<file path="src/rtl/ifetch_prefetch_queue_if.sv">
`default_nettype none
// +------------------------------------------------------------------+
// | ifetch_prefetch_queue_if : ROM, redirect and decode-side bundle  |
// | Revision: 1.0                                                    |
// +------------------------------------------------------------------+
interface ifetch_prefetch_queue_if #(
  parameter int ADDR_W = 32
);
  logic              imem_req;
  logic [ADDR_W-1:0] imem_addr;
  logic [31:0]       imem_rdata;
  logic              redirect_valid;
  logic [ADDR_W-1:0] redirect_pc;
  logic              inst_valid;
  logic              inst_ready;
  logic [31:0]       inst_data;
  logic [ADDR_W-1:0] inst_pc;
  logic [ADDR_W-1:0] inst_pc4;

  modport master (
    output imem_req, imem_addr, inst_valid, inst_data, inst_pc, inst_pc4,
    input  imem_rdata, redirect_valid, redirect_pc, inst_ready
  );

  modport slave (
    input  imem_req, imem_addr, inst_valid, inst_data, inst_pc, inst_pc4,
    output imem_rdata, redirect_valid, redirect_pc, inst_ready
  );
endinterface
`default_nettype wire

</file>
<file path="src/rtl/ifetch_prefetch_queue.sv">
`default_nettype none
// +------------------------------------------------------------------+
// | ifetch_prefetch_queue : fetch PC owner + prefetch FIFO to decode |
// | Revision: 1.0                                                    |
// +------------------------------------------------------------------+
module ifetch_prefetch_queue #(
  parameter int                ADDR_W   = 32,
  parameter int                DEPTH    = 4,
  parameter logic [ADDR_W-1:0] RESET_PC = '0,
  parameter logic [ADDR_W-1:0] PC_LIMIT = 32'h0000_FFFC
) (
  input  wire logic                       clk,
  input  wire logic                       reset,
  input  wire logic                       run,
  ifetch_prefetch_queue_if.master         bus,
  output logic [$clog2(DEPTH+1)-1:0]      occupancy,
  output logic                            halted
);

  localparam int PTR_W = $clog2(DEPTH);
  localparam int CNT_W = $clog2(DEPTH+1);

  logic [ADDR_W-1:0] fetch_pc_q, fetch_pc_d;
  logic              rsp_pending_q, rsp_pending_d;
  logic [ADDR_W-1:0] rsp_pc_q, rsp_pc_d;
  logic [PTR_W-1:0]  rd_ptr_q, rd_ptr_d;
  logic [PTR_W-1:0]  wr_ptr_q, wr_ptr_d;
  logic [CNT_W-1:0]  count_q, count_d;
  logic              halted_q, halted_d;
  logic [31:0]       last_data_q, last_data_d;
  logic [ADDR_W-1:0] last_pc_q, last_pc_d;

  logic [31:0]       fifo_data_q [DEPTH];
  logic [ADDR_W-1:0] fifo_pc_q   [DEPTH];

  logic              w_req;
  logic [ADDR_W-1:0] w_addr;
  logic              w_push;
  logic              w_pop;
  logic              w_valid;
  logic              w_credit;
  logic [CNT_W:0]    w_inflight;
  logic [ADDR_W-1:0] w_target;
  logic              unused_pc_lsbs;

  assign w_target       = {bus.redirect_pc[ADDR_W-1:2], 2'b00};
  assign unused_pc_lsbs = ^bus.redirect_pc[1:0];
  assign w_valid        = (count_q != '0);
  // Reserve a slot for the read already in flight so the queue can never overflow.
  assign w_inflight     = {1'b0, count_q} + {{CNT_W{1'b0}}, rsp_pending_q};
  assign w_credit       = (w_inflight < (CNT_W+1)'(DEPTH));

  always_comb begin
    fetch_pc_d    = fetch_pc_q;
    rsp_pending_d = 1'b0;
    rsp_pc_d      = rsp_pc_q;
    rd_ptr_d      = rd_ptr_q;
    wr_ptr_d      = wr_ptr_q;
    count_d       = count_q;
    halted_d      = halted_q;
    last_data_d   = last_data_q;
    last_pc_d     = last_pc_q;
    w_push        = 1'b0;
    w_pop         = 1'b0;
    w_req         = 1'b0;
    w_addr        = fetch_pc_q;

    if (w_valid) begin
      last_data_d = fifo_data_q[rd_ptr_q];
      last_pc_d   = fifo_pc_q[rd_ptr_q];
    end

    if (reset) begin
      w_addr = RESET_PC;
    end else if (!run) begin
      fetch_pc_d = RESET_PC;
      rd_ptr_d   = '0;
      wr_ptr_d   = '0;
      count_d    = '0;
      halted_d   = 1'b0;
    end else if (bus.redirect_valid) begin
      rd_ptr_d = '0;
      wr_ptr_d = '0;
      count_d  = '0;
      if (w_target <= PC_LIMIT) begin
        w_req         = 1'b1;
        w_addr        = w_target;
        rsp_pending_d = 1'b1;
        rsp_pc_d      = w_target;
        fetch_pc_d    = w_target + ADDR_W'(4);
        // Landing exactly on the limit still fetches it, but nothing after.
        halted_d      = (w_target == PC_LIMIT);
      end else begin
        halted_d = 1'b1;
      end
    end else begin
      w_push = rsp_pending_q;
      w_pop  = w_valid & bus.inst_ready;
      if (!halted_q && w_credit) begin
        w_req         = 1'b1;
        rsp_pending_d = 1'b1;
        rsp_pc_d      = fetch_pc_q;
        if (fetch_pc_q == PC_LIMIT) begin
          halted_d = 1'b1;
        end else begin
          fetch_pc_d = fetch_pc_q + ADDR_W'(4);
        end
      end
      if (w_push) begin
        wr_ptr_d = wr_ptr_q + PTR_W'(1);
      end
      if (w_pop) begin
        rd_ptr_d = rd_ptr_q + PTR_W'(1);
      end
      count_d = count_q + CNT_W'(w_push) - CNT_W'(w_pop);
    end
  end

  always_ff @(posedge clk) begin
    if (reset) begin
      fetch_pc_q    <= RESET_PC;
      rsp_pending_q <= 1'b0;
      rsp_pc_q      <= RESET_PC;
      rd_ptr_q      <= '0;
      wr_ptr_q      <= '0;
      count_q       <= '0;
      halted_q      <= 1'b0;
      last_data_q   <= '0;
      last_pc_q     <= RESET_PC;
    end else begin
      fetch_pc_q    <= fetch_pc_d;
      rsp_pending_q <= rsp_pending_d;
      rsp_pc_q      <= rsp_pc_d;
      rd_ptr_q      <= rd_ptr_d;
      wr_ptr_q      <= wr_ptr_d;
      count_q       <= count_d;
      halted_q      <= halted_d;
      last_data_q   <= last_data_d;
      last_pc_q     <= last_pc_d;
    end
  end

  always_ff @(posedge clk) begin
    if (w_push) begin
      fifo_data_q[wr_ptr_q] <= bus.imem_rdata;
      fifo_pc_q[wr_ptr_q]   <= rsp_pc_q;
    end
  end

  // Empty queue shows the most recent head rather than a stale slot.
  assign bus.imem_req   = w_req;
  assign bus.imem_addr  = w_addr;
  assign bus.inst_valid = w_valid;
  assign bus.inst_data  = w_valid ? fifo_data_q[rd_ptr_q] : last_data_q;
  assign bus.inst_pc    = w_valid ? fifo_pc_q[rd_ptr_q] : last_pc_q;
  assign bus.inst_pc4   = bus.inst_pc + ADDR_W'(4);
  assign occupancy      = count_q;
  assign halted         = halted_q;

endmodule
`default_nettype wire

</file>
<file path="src/flat_wrapper.sv">
// flat-port wrapper written by rule: the top's interface ports become plain ports
module ifetch_prefetch_queue_flat 
#(
  parameter int                ADDR_W   = 32,
  parameter int                DEPTH    = 4,
  parameter logic [ADDR_W-1:0] RESET_PC = '0,
  parameter logic [ADDR_W-1:0] PC_LIMIT = 32'h0000_FFFC
)
  (clk, reset, run, occupancy, halted, bus_imem_req, bus_imem_addr, bus_inst_valid, bus_inst_data, bus_inst_pc, bus_inst_pc4, bus_imem_rdata, bus_redirect_valid, bus_redirect_pc, bus_inst_ready);
  ifetch_prefetch_queue_if #(.ADDR_W(ADDR_W)) bus_i ();
  input  wire logic clk;
  input  wire logic reset;
  input  wire logic run;
  output logic [$clog2(DEPTH+1)-1:0] occupancy;
  output logic halted;
  output wire logic [$bits(bus_i.imem_req)-1:0] bus_imem_req;
  output wire logic [$bits(bus_i.imem_addr)-1:0] bus_imem_addr;
  output wire logic [$bits(bus_i.inst_valid)-1:0] bus_inst_valid;
  output wire logic [$bits(bus_i.inst_data)-1:0] bus_inst_data;
  output wire logic [$bits(bus_i.inst_pc)-1:0] bus_inst_pc;
  output wire logic [$bits(bus_i.inst_pc4)-1:0] bus_inst_pc4;
  input wire logic [$bits(bus_i.imem_rdata)-1:0] bus_imem_rdata;
  input wire logic [$bits(bus_i.redirect_valid)-1:0] bus_redirect_valid;
  input wire logic [$bits(bus_i.redirect_pc)-1:0] bus_redirect_pc;
  input wire logic [$bits(bus_i.inst_ready)-1:0] bus_inst_ready;
  assign bus_imem_req = bus_i.imem_req;
  assign bus_imem_addr = bus_i.imem_addr;
  assign bus_inst_valid = bus_i.inst_valid;
  assign bus_inst_data = bus_i.inst_data;
  assign bus_inst_pc = bus_i.inst_pc;
  assign bus_inst_pc4 = bus_i.inst_pc4;
  assign bus_i.imem_rdata = bus_imem_rdata;
  assign bus_i.redirect_valid = bus_redirect_valid;
  assign bus_i.redirect_pc = bus_redirect_pc;
  assign bus_i.inst_ready = bus_inst_ready;
  ifetch_prefetch_queue #(.ADDR_W(ADDR_W), .DEPTH(DEPTH), .RESET_PC(RESET_PC), .PC_LIMIT(PC_LIMIT)) u_core (.clk(clk), .reset(reset), .run(run), .bus(bus_i), .occupancy(occupancy), .halted(halted));
endmodule
</file>
<file path="config.mk">
export PLATFORM = asap7
export DESIGN_NAME = ifetch_prefetch_queue_flat
export DESIGN_NICKNAME = d
export VERILOG_FILES = /design/src/rtl/ifetch_prefetch_queue_if.sv /design/src/rtl/ifetch_prefetch_queue.sv /design/src/flat_wrapper.sv
export SDC_FILE = /design/constraint.sdc
export NUM_CORES = 1
export LEC_CHECK = 0
export ABC_AREA = 0
export BUFFER_PORTS_ARGS = -buffer_cell BUFx2_ASAP7_75t_R
export CELL_PAD_IN_SITES_DETAIL_PLACEMENT = 1
export CELL_PAD_IN_SITES_GLOBAL_PLACEMENT = 2
export CORE_MARGIN = 1.2
export CORE_UTILIZATION = 43
export CORNER = TC
export CTS_CLUSTER_SIZE = 12
export DETAILED_ROUTE_END_ITERATION = 10
export GPL_TIMING_DRIVEN = 0
export PLACE_DENSITY_LB_ADDON = 0.1
export SLEW_MARGIN = 20
export SYNTH_ARGS = -nofsm -noshare
export SYNTH_HDL_FRONTEND = slang
export SYNTH_SLANG_ARGS = --single-unit
export TNS_END_PERCENT = 100
</file>
<file path="constraint.sdc">
# times in ps, capacitances in fF
create_clock -name clk -period 990 [get_ports clk]
set_clock_uncertainty 20 [all_clocks]
set_input_delay 0 -clock clk [delete_from_list [all_inputs] [get_ports clk]]
set_output_delay 0 -clock clk [all_outputs]
set_load 2 [all_outputs]
</file>
==> results_dict.tcl, run 1 <==
set metrics [dict create \
    run_status "finished clean" \
    cts_tree "done" \
    cts_root_buffer "BUFx8" \
    highest_layer "M5" \
    fin_crit_ps 544 \
    vdd_drop_max_mv 1.32 \
    p_leak_nw 347 \
    multi_input_area_um2 142 \
    p_per_area_nw_per_um2 3310 \
    cp-end-kind "output pin" \
    seq_area_um2 112 \
    rsz0062_at_grt "false" \
    clockBufferDepth 3 \
    timing.fmax_mhz 1840 \
    first_iter_violations 413 \
    yosysUniqueCellTypes 38 \
    critPathArrivalTime_ps 524 \
    wl_m2_um 3290 \
    m4RoutedLength_um 515 \
    seq_area_frac_synth_pct 40.6 \
    dp_cells 2555 \
    fill_cells 4520 \
    grt_max_degree 13 \
    ys_warn_count 1 \
    grt_pass1_vias 20400 \
    port-buffer-count 196 \
    relSlewSlack_pct 66.6 \
    ys_ff_latch 383 \
    die_w_um 27.7 \
    syn_to_final_growth_pct 21.5 \
    grt_pass1_wl_um 11600 \
    finalMaxSlewViolations 0 \
    vias_per_cell 7.22 \
    setup_tns_ps 0 \
    cts_sinks 383 \
    path_clk_slew_ps 11 \
    vias 21300 \
    drive_gt1_share_pct 48.7 \
    wirelength_um 7730 \
    wl_per_cell_um 2.62 \
    min_path_type "in2reg" \
    ios 203 \
    critPathLaunchType "flop" \
    r2r_slack_ps 557 \
    synth_area_per_cell_um2 0.130 \
    core_um2 633 \
    path_class "reg2out" \
    start_util_pct 43.5 \
    post-synth-top-area-fraction_pct 40.6 \
    remaining_drc_errors 0 \
    clk_latency_ps 93 \
    die_y_um 27.7 \
    postCtsSetupBuffers 0 \
    holdWs_ps 5.93 \
    worst_pin_slew_ps 107 \
    grt_usage_pct 11.9 \
    dieArea_um2 767 \
    dpl_worst_slack_ps 542 \
    n_antenna_cell 0 \
    synthTopCellsByArea "DFFHQNx1, NAND2x1, OA211x2, AND2x2, AO21x1" \
    syn_area_um2 275 \
    path_max_fanout 10 \
    h-tree-depth 2 \
    numCtsBuffers 37 \
    max_cap_violations 0 \
    rows 93 \
    cp_data_required_time_ps 970 \
    synth_top_cell_by_area "DFFHQNx1" \
    firstDrtPassIters 4 \
    gp_congestion 0.574 \
    hold_viol 0 \
    nets 2791 \
    ant_nets 0 \
    hpwl_um 5400 \
    cts_resized 0 \
    cts_hold_buf 360 \
    finalCritPeriodShare_pct 55.0 \
    synthCells 2125 \
    fin_cells 2955 \
    finalSetupViolCount 0 \
    overflow 0 \
    finalWorstSetupSlack_ps 446 \
    wl_m3_um 3770 \
]
-- stage by stage --
step	util, %	total power, W	instance area [um^2]
after floorplan	-	0.000643	275
after global placement	46.8	0.000670	296
after detailed placement	46.8	0.000672	296
after CTS	52.8	0.00111	335
after global routing	52.8	0.00114	335
final	52.8	0.00111	335
-- worst max-delay path, stage by stage (launching register included) --
cell      delay, ps
DFFHQNx1         70
AND3x1           35
BUFx6f           26
BUFx12f          22
INVx1            29
BUFx2            45
OA21x2           31
BUFx2            24
AND5x2           51
AND4x1           41
XOR2x1           22
BUFx2            23
-- path summary, 6_finish.rpt --
kind | cells after the start | endpoint | start
hold reg to reg | 1 | u_core.fifo_pc_q[2][7] | u_core.fifo_pc_q[2][7]
setup / recovery | 11 | bus_inst_pc4[31] | u_core.occupancy[1]
hold / removal | 7 | u_core.fifo_data_q[2][0] | bus_imem_rdata[0]
setup reg to reg | 12 | u_core.fetch_pc_q[25] | u_core.fetch_pc_q[26]
-- kinds of logic (layout without fill, tap and decap cells) --
| logic type | after synthesis | in the layout | synth area share, % |
|---|---|---|---|
| buffers and inverters | 335 | 931 | 7.76 |
| DFF | 383 | 383 | 40.6 |
| xor gates and xnor gates | 44 | 44 | 2.62 |
| other | 1 | 2 | 0.0159 |
| and+or+nand+nor | 744 | 744 | 24.3 |
| AOI/OAI and AO/OA | 617 | 617 | 24.7 |
| adders and majority gates | 1 | 1 | 0.0741 |
-- synthesized netlist by cell type, drive strengths merged --
| cell | n |
|---|---|
| AND2 | 218 |
| AND3 | 35 |
| AND4 | 23 |
| AND5 | 5 |
| AO21 | 190 |
| AO22 | 1 |
| AO31 | 1 |
| AO32 | 1 |
| AOI21 | 109 |
| AOI211 | 8 |
| AOI22 | 5 |
| BUF | 171 |
| DFFHQN | 383 |
| FA | 1 |
| INV | 164 |
| NAND2 | 260 |
| NAND3 | 7 |
| NOR2 | 138 |
| NOR3 | 1 |
| OA21 | 89 |
| OA211 | 180 |
| OA22 | 1 |
| OA31 | 20 |
| OAI21 | 11 |
| OAI22 | 1 |
| OR2 | 14 |
| OR3 | 24 |
| OR4 | 16 |
| OR5 | 3 |
| TIELO | 1 |
| XNOR2 | 21 |
| XOR2 | 23 |
-- sequential cells by signal (all words and copies together), names as in the netlist, 3 cells and up, named ones only --
name and flops:
u_core.fetch_pc_q 30, u_core.fifo_data_q 128, u_core.rsp_pc_q 30, u_core.last_data_q 32, u_core.last_pc_q 32, u_core.occupancy 3, u_core.fifo_pc_q 120
-- report_power, final --
part	internal, W	total, W	switching [W]
combinational	0.0000899	0.000156	0.0000655
clock	0.000246	0.000424	0.000178
sequential	0.000504	0.000529	0.0000253
total	0.000840	0.00111	0.000268
-- area by class of cell --
class	instances	area share, %
multi-input combinational	1406	42.5
sequential	383	33.4
timing repair buffer	556	12.1
buffer	171	4.24
clock buffer	39	3.45
inverter	164	2.14
tap	233	2.03
clock inverter	1	0.113
tie	2	0.0261
-- per-layer routing --
| metal | global-route usage (%) | vias to the layer above |
|---|---|---|
| M4 | 2.32 | 144 |
| M5 | 1.65 | 0 |
| M6 | 0 | 0 |
| M7 | 0 | - |
| M3 | 25.0 | 931 |
| M1 | - | 8215 |
| M2 | 28.7 | 12000 |
-- cell usage in the layout (no fill, tap or decap), types with 14 or more instances in the layout --
cell and n:
AND4x1 23, AOI21x1 109, INVx1 164, AND2x2 218
BUFx16f 33, OA21x2 89, AND3x1 35, XNOR2x2 21
NAND2x1 260, OR3x1 24, DFFHQNx1 383, AO21x1 190
OR2x2 14, BUFx2 702, OA211x2 180, OR4x1 16
OA31x2 20, NOR2x1 138
Power figures use the tool's default switching activity.
==> run 2: changes to the inputs <==
Settings changed: CORE_UTILIZATION 43 to 40.
Clock period 990 ps to 510 ps, I/O delays scaled along.
==> results_dict.tcl, run 2 (same netlist as run 1, synthesis figures left out) <==
set metrics [dict create \
    p_sw_w 0.000521 \
    cts_sinks 383 \
    critical_path_buf_inv_count 4 \
    dpl_worst_slack_ps 56.3 \
    p_sw_share_pct 24.3 \
    path_delay_family "simple AND/OR/NAND/NOR gates" \
    worst_pin_slew_ps 106 \
    comb_power_share_pct 14.2 \
    finalMaxSlewViolations 0 \
    path_clk_slew_ps 12 \
    timing.fmax_mhz 2010 \
    cp_data_required_time_ps 490 \
    cts_root_buffer "BUFx8" \
    final_common_cell "BUFx2" \
    hpwl_um 5530 \
    die_w_um 28.6 \
    r2r.worst_path.cells 12 \
    p_seq_share_pct 48.0 \
    cp-end-kind "output pin" \
    ant_nets 0 \
    run_status "finished clean" \
    r2r-start "u_core.fetch_pc_q[26]" \
    timing.rr.end "u_core.fetch_pc_q[25]" \
    critPathLaunchType "flop" \
    core_um2 679 \
    r2r_slack_ps 77 \
    worstHoldStart "bus_redirect_pc[17]" \
    worstPathCellList "AND3x4, BUFx12f, BUFx3, OA31x2, AND5x2, AND4x2, BUFx6f, AND4x1, XOR2x1, BUFx2" \
    clk_latency_ps 93 \
    top_regs "u_core.fifo_data_q (128), u_core.fifo_pc_q (120)" \
    p_int_w 0.00162 \
    p_clk_share_pct 37.8 \
    largest-register "u_core.fifo_data_q" \
    n_antenna_cell 0 \
    ios 203 \
    grt_max_degree 13 \
    hold_viol 0 \
    vias_per_cell 7.13 \
    numCtsBuffers 37 \
    dieArea_um2 820 \
    hold_path_depth 7 \
    syn_to_final_growth_pct 23.1 \
    nets 2822 \
    wirelength_um 7980 \
    p_per_area_nw_per_um2 6320 \
    max_cap_violations 0 \
    drive_gt1_share_pct 49.8 \
    remaining_drc_errors 0 \
    vdd_drop_max_mv 2.63 \
    die_y_um 28.6 \
    slowest_stage "DFFHQNx1" \
    place_area_um2 297 \
    overflow 0 \
    fin_crit_ps 497 \
    relSlewSlack_pct 67.0 \
    firstDrtPassIters 4 \
    rows 96 \
    h-tree-depth 2 \
    finalCritPeriodShare_pct 97.4 \
    critPathArrivalTime_ps 477 \
    first_iter_violations 278 \
    vias 21300 \
    path_class "reg2out" \
    grt_pass1_vias 20500 \
    start_util_pct 40.6 \
    final_cell_mix "BUFx2, DFFHQNx1, NAND2x1" \
    final_area_um2 339 \
    clockBufferDepth 3 \
    hold_end "u_core.rsp_pc_q[17]" \
    finalWorstSetupSlack_ps 13.4 \
    cts_tree "done" \
    cpPeakStageDelay_ps 58 \
    largest_reg_flops 128 \
    p_leak_nw 357 \
    gp_congestion 0.561 \
    finalSetupViolCount 0 \
    path_max_fanout 9 \
    rsz0062_at_grt "true" \
    wl_per_cell_um 2.67 \
    port-buffer-count 196 \
    min_path_type "in2reg" \
    grt_pass1_wl_um 11800 \
    grt_usage_pct 11.3 \
]
## run 2: cell count changes in the layout (fill, tap and decap cells not counted), sizes merged
cell / before / now
AND5: 5 / 6
BUF: 766 / 795
CKINVDC: 1 / 0
INV: 164 / 166
## run 2: per-layer routing
layer / vias up / global-route usage (%) / wire length [um]
M5: 0 / 1.60 / 152
M1: 8282 / - / -
M6: 0 / 0 / 0
M7: - / 0 / 0
M2: 12000 / 26.8 / 3390
M3: 865 / 23.9 / 3910
M4: 153 / 2.57 / 520
## run 2: layout make-up
| cell class | count | area [um^2] |
|---|---|---|
| buffer | 167 | 14.4 |
| inverter | 164 | 7.22 |
| tap | 241 | 7.03 |
| fill | 4760 | 340 |
| tie | 2 | 0.0875 |
| clock buffer | 38 | 11.2 |
| sequential | 383 | 112 |
| multi-input combinational | 1407 | 143 |
| clock inverter | 2 | 0.292 |
| timing repair buffer | 590 | 43.8 |
## run 2: power by group through the flow
stage	sequential, W	combinational, W	clock, W
final	0.00103	0.000305	0.000810
after global routing	0.00103	0.000320	0.000848
after CTS	0.00103	0.000303	0.000817
after detailed placement	0.00105	0.000255	0
after global placement	0.00105	0.000253	0
after floorplan	0.00104	0.000204	0
## run 2: through the flow
stage	hold slack (ps)	setup TNS [ps]	power, W	std cells	util [%]
2_1_floorplan	-11.8	0	0.00125	2126	-
3_3_place_gp	10.3	0	0.00130	2563	43.7
3_5_place_dp	10.5	0	0.00130	2563	43.7
4_1_cts	0.0643	0	0.00215	2974	49.5
5_1_grt	2.40	-9.59	0.00220	2994	49.9
6_report	6.87	0	0.00214	2994	49.9
## run 2: worst max-delay path by stage
stage          depth (start not counted)                 from             endpoint  slack [ps]
2_1_floorplan                         11  u_core.occupancy[1]  u_core.occupancy[2]         123
3_3_place_gp                          11  u_core.occupancy[1]     bus_inst_pc4[31]          57
3_5_place_dp                          11  u_core.occupancy[1]     bus_inst_pc4[31]          56
4_1_cts                               11  u_core.occupancy[1]     bus_inst_pc4[31]        0.08
5_1_grt                               10  u_core.occupancy[0]     bus_inst_pc4[31]          -3
6_report                              10  u_core.occupancy[1]     bus_inst_pc4[27]          13
## run 2: timing repair
item,4_1_cts,5_1_grt
endpoints found under the setup margin,21,18
cloned,1,4
gates resized for setup,16,30
hold buffers,359,0
setup buffers,12,19
endpoints found under the hold margin,202,0
pin swaps,8,16
## run 2: tightest hold or removal path, cell delays in order
cell and delay, ps:
BUFx2 15, BUFx2 19, BUFx2 18, NAND2x1 10
BUFx2 21, OAI21x1 12, OA211x2 32
==> run 3: changes to the inputs <==
Settings changed: CORE_ASPECT_RATIO set to 1.4.
==> results_dict.tcl, run 3 (same netlist as run 1, synthesis figures left out) <==
set metrics [dict create \
    final_util_pct 49.5 \
    remaining_drc_errors 0 \
    clockBufferDepth 3 \
    p_total_w 0.00213 \
    cp-end-kind "output pin" \
    grt_max_degree 13 \
    final_cell_mix "BUFx2, DFFHQNx1, NAND2x1" \
    ant_nets 0 \
    vias 20900 \
    die_w_um 24.6 \
    vias_per_cell 7.03 \
    worstPathCellList "AND3x1, BUFx6f, BUFx12f, BUFx12f, OA31x2, AND4x2, AND4x2, BUFx6f, AND4x2, XOR2x1, BUFx3" \
    p_per_area_nw_per_um2 6330 \
    cts_sinks 383 \
    top_regs "u_core.fifo_data_q (128), u_core.fifo_pc_q (120)" \
    finalCritPeriodShare_pct 98.3 \
    gp_congestion 0.552 \
    syn_to_final_growth_pct 22.2 \
    largest_reg_flops 128 \
    fin_cells 2968 \
    numCtsBuffers 37 \
    cts_root_buffer "BUFx8" \
    overflow 0 \
    path_max_fanout 10 \
    core_um2 680 \
    path_class "reg2out" \
    ios 203 \
    slowest_stage "DFFHQNx1" \
    run_status "finished clean" \
    grt_pass1_wl_um 11900 \
    largest-register "u_core.fifo_data_q" \
    critPathLaunchType "flop" \
    wirelength_um 8010 \
    firstDrtPassIters 4 \
    die_y_um 33.4 \
    finalMaxSlewViolations 0 \
    hpwl_um 5810 \
    vdd_drop_max_mv 4.12 \
    dp_cells 2550 \
    port-buffer-count 196 \
    finalSetupViolCount 0 \
    fin_crit_ps 501 \
    grt_usage_pct 11.6 \
    cpPeakStageDelay_ps 54 \
    fill_cells 4661 \
    worst_pin_slew_ps 104 \
    seq_area_um2 112 \
    hold_viol 0 \
    multi_input_area_um2 143 \
    crit_top_cell "AND4x2" \
    first_iter_violations 278 \
    timing.fmax_mhz 1990 \
    wl_per_cell_um 2.70 \
    nets 2811 \
    n_antenna_cell 0 \
    min_path_type "in2reg" \
    critPathArrivalTime_ps 481 \
    cp_data_required_time_ps 490 \
    dieArea_um2 822 \
    drive_gt1_share_pct 49.4 \
    cts_tree "done" \
    clk_latency_ps 91 \
    max_cap_violations 0 \
    path_clk_slew_ps 11 \
    h-tree-depth 2 \
    p_leak_nw 353 \
    rows 114 \
    relSlewSlack_pct 67.6 \
    rsz0062_at_grt "true" \
    grt_pass1_vias 20800 \
    start_util_pct 40.5 \
    final_common_cell "BUFx2" \
]
==> run 3: cell types whose count changed in the layout (fill, tap and decap cells not counted), sizes merged <==
cell,previous run,this run
BUF,795,784
INV,166,164
==> run 3: report_power, final <==
group | internal, W | switching, W
Combinational | 0.000177 | 0.000128
Sequential | 0.000978 | 0.0000483
Clock | 0.000462 | 0.000337
==> run 3: worst max-delay path, delay by kind of cell (launching register included) <==
kind	cells	cell delay (ps)
compound gates	1	31
xor+xnor	1	23
simple gates	4	154
buf+inv	5	116
flops	1	54
==> run 3: layout make-up <==
| cell class | count | share of cell area, % |
|---|---|---|
| buffer | 168 | 4.30 |
| clock buffer | 38 | 3.33 |
| inverter | 164 | 2.14 |
| multi-input combinational | 1407 | 42.4 |
| sequential | 383 | 33.2 |
| tap | 228 | 1.98 |
| tie | 2 | 0.0260 |
| timing repair buffer | 578 | 12.7 |
==> run 3: path summary, 6_finish.rpt <==
path                          start                   endpoint  slack (ps)  cells after the start
min reg2reg  u_core.fifo_pc_q[2][7]     u_core.fifo_pc_q[2][7]          33                      1
min              bus_imem_rdata[19]  u_core.fifo_data_q[2][19]           5                      7
max             u_core.occupancy[2]           bus_inst_pc4[31]           9                     11
max reg2reg   u_core.fetch_pc_q[26]      u_core.fetch_pc_q[25]          62                     12
==> run 3: per-layer routing <==
metal  track usage [%]  wire length [um]  vias up
M4                2.09               398      175
M6                   0                 0        0
M2                22.6              2890    11700
M3                28.3              4520      715
M1                   -                 -     8258
M7                   0                 0        -
M5                2.09               205        0
==> run 3: through the flow <==
step	hold slack, ps	area [um^2]	setup WS, ps	setup TNS [ps]
floorplan	-11.8	275	123	0
global placement	10.5	296	36.3	0
detailed placement	10.5	296	38.2	0
CTS	0.141	336	0.302	0
global route	1.46	337	-5.54	-8.54
finish	4.81	337	8.51	0
==> run 3: timing repair <==
action / in CTS / in global routing
hold buffers: 358 / 0
pin swaps: 17 / 4
hold endpoints to repair: 200 / 0
cloned: 2 / 0
endpoints found under the setup margin: 21 / 11
setup buffers: 20 / 3
resized for setup: 27 / 7
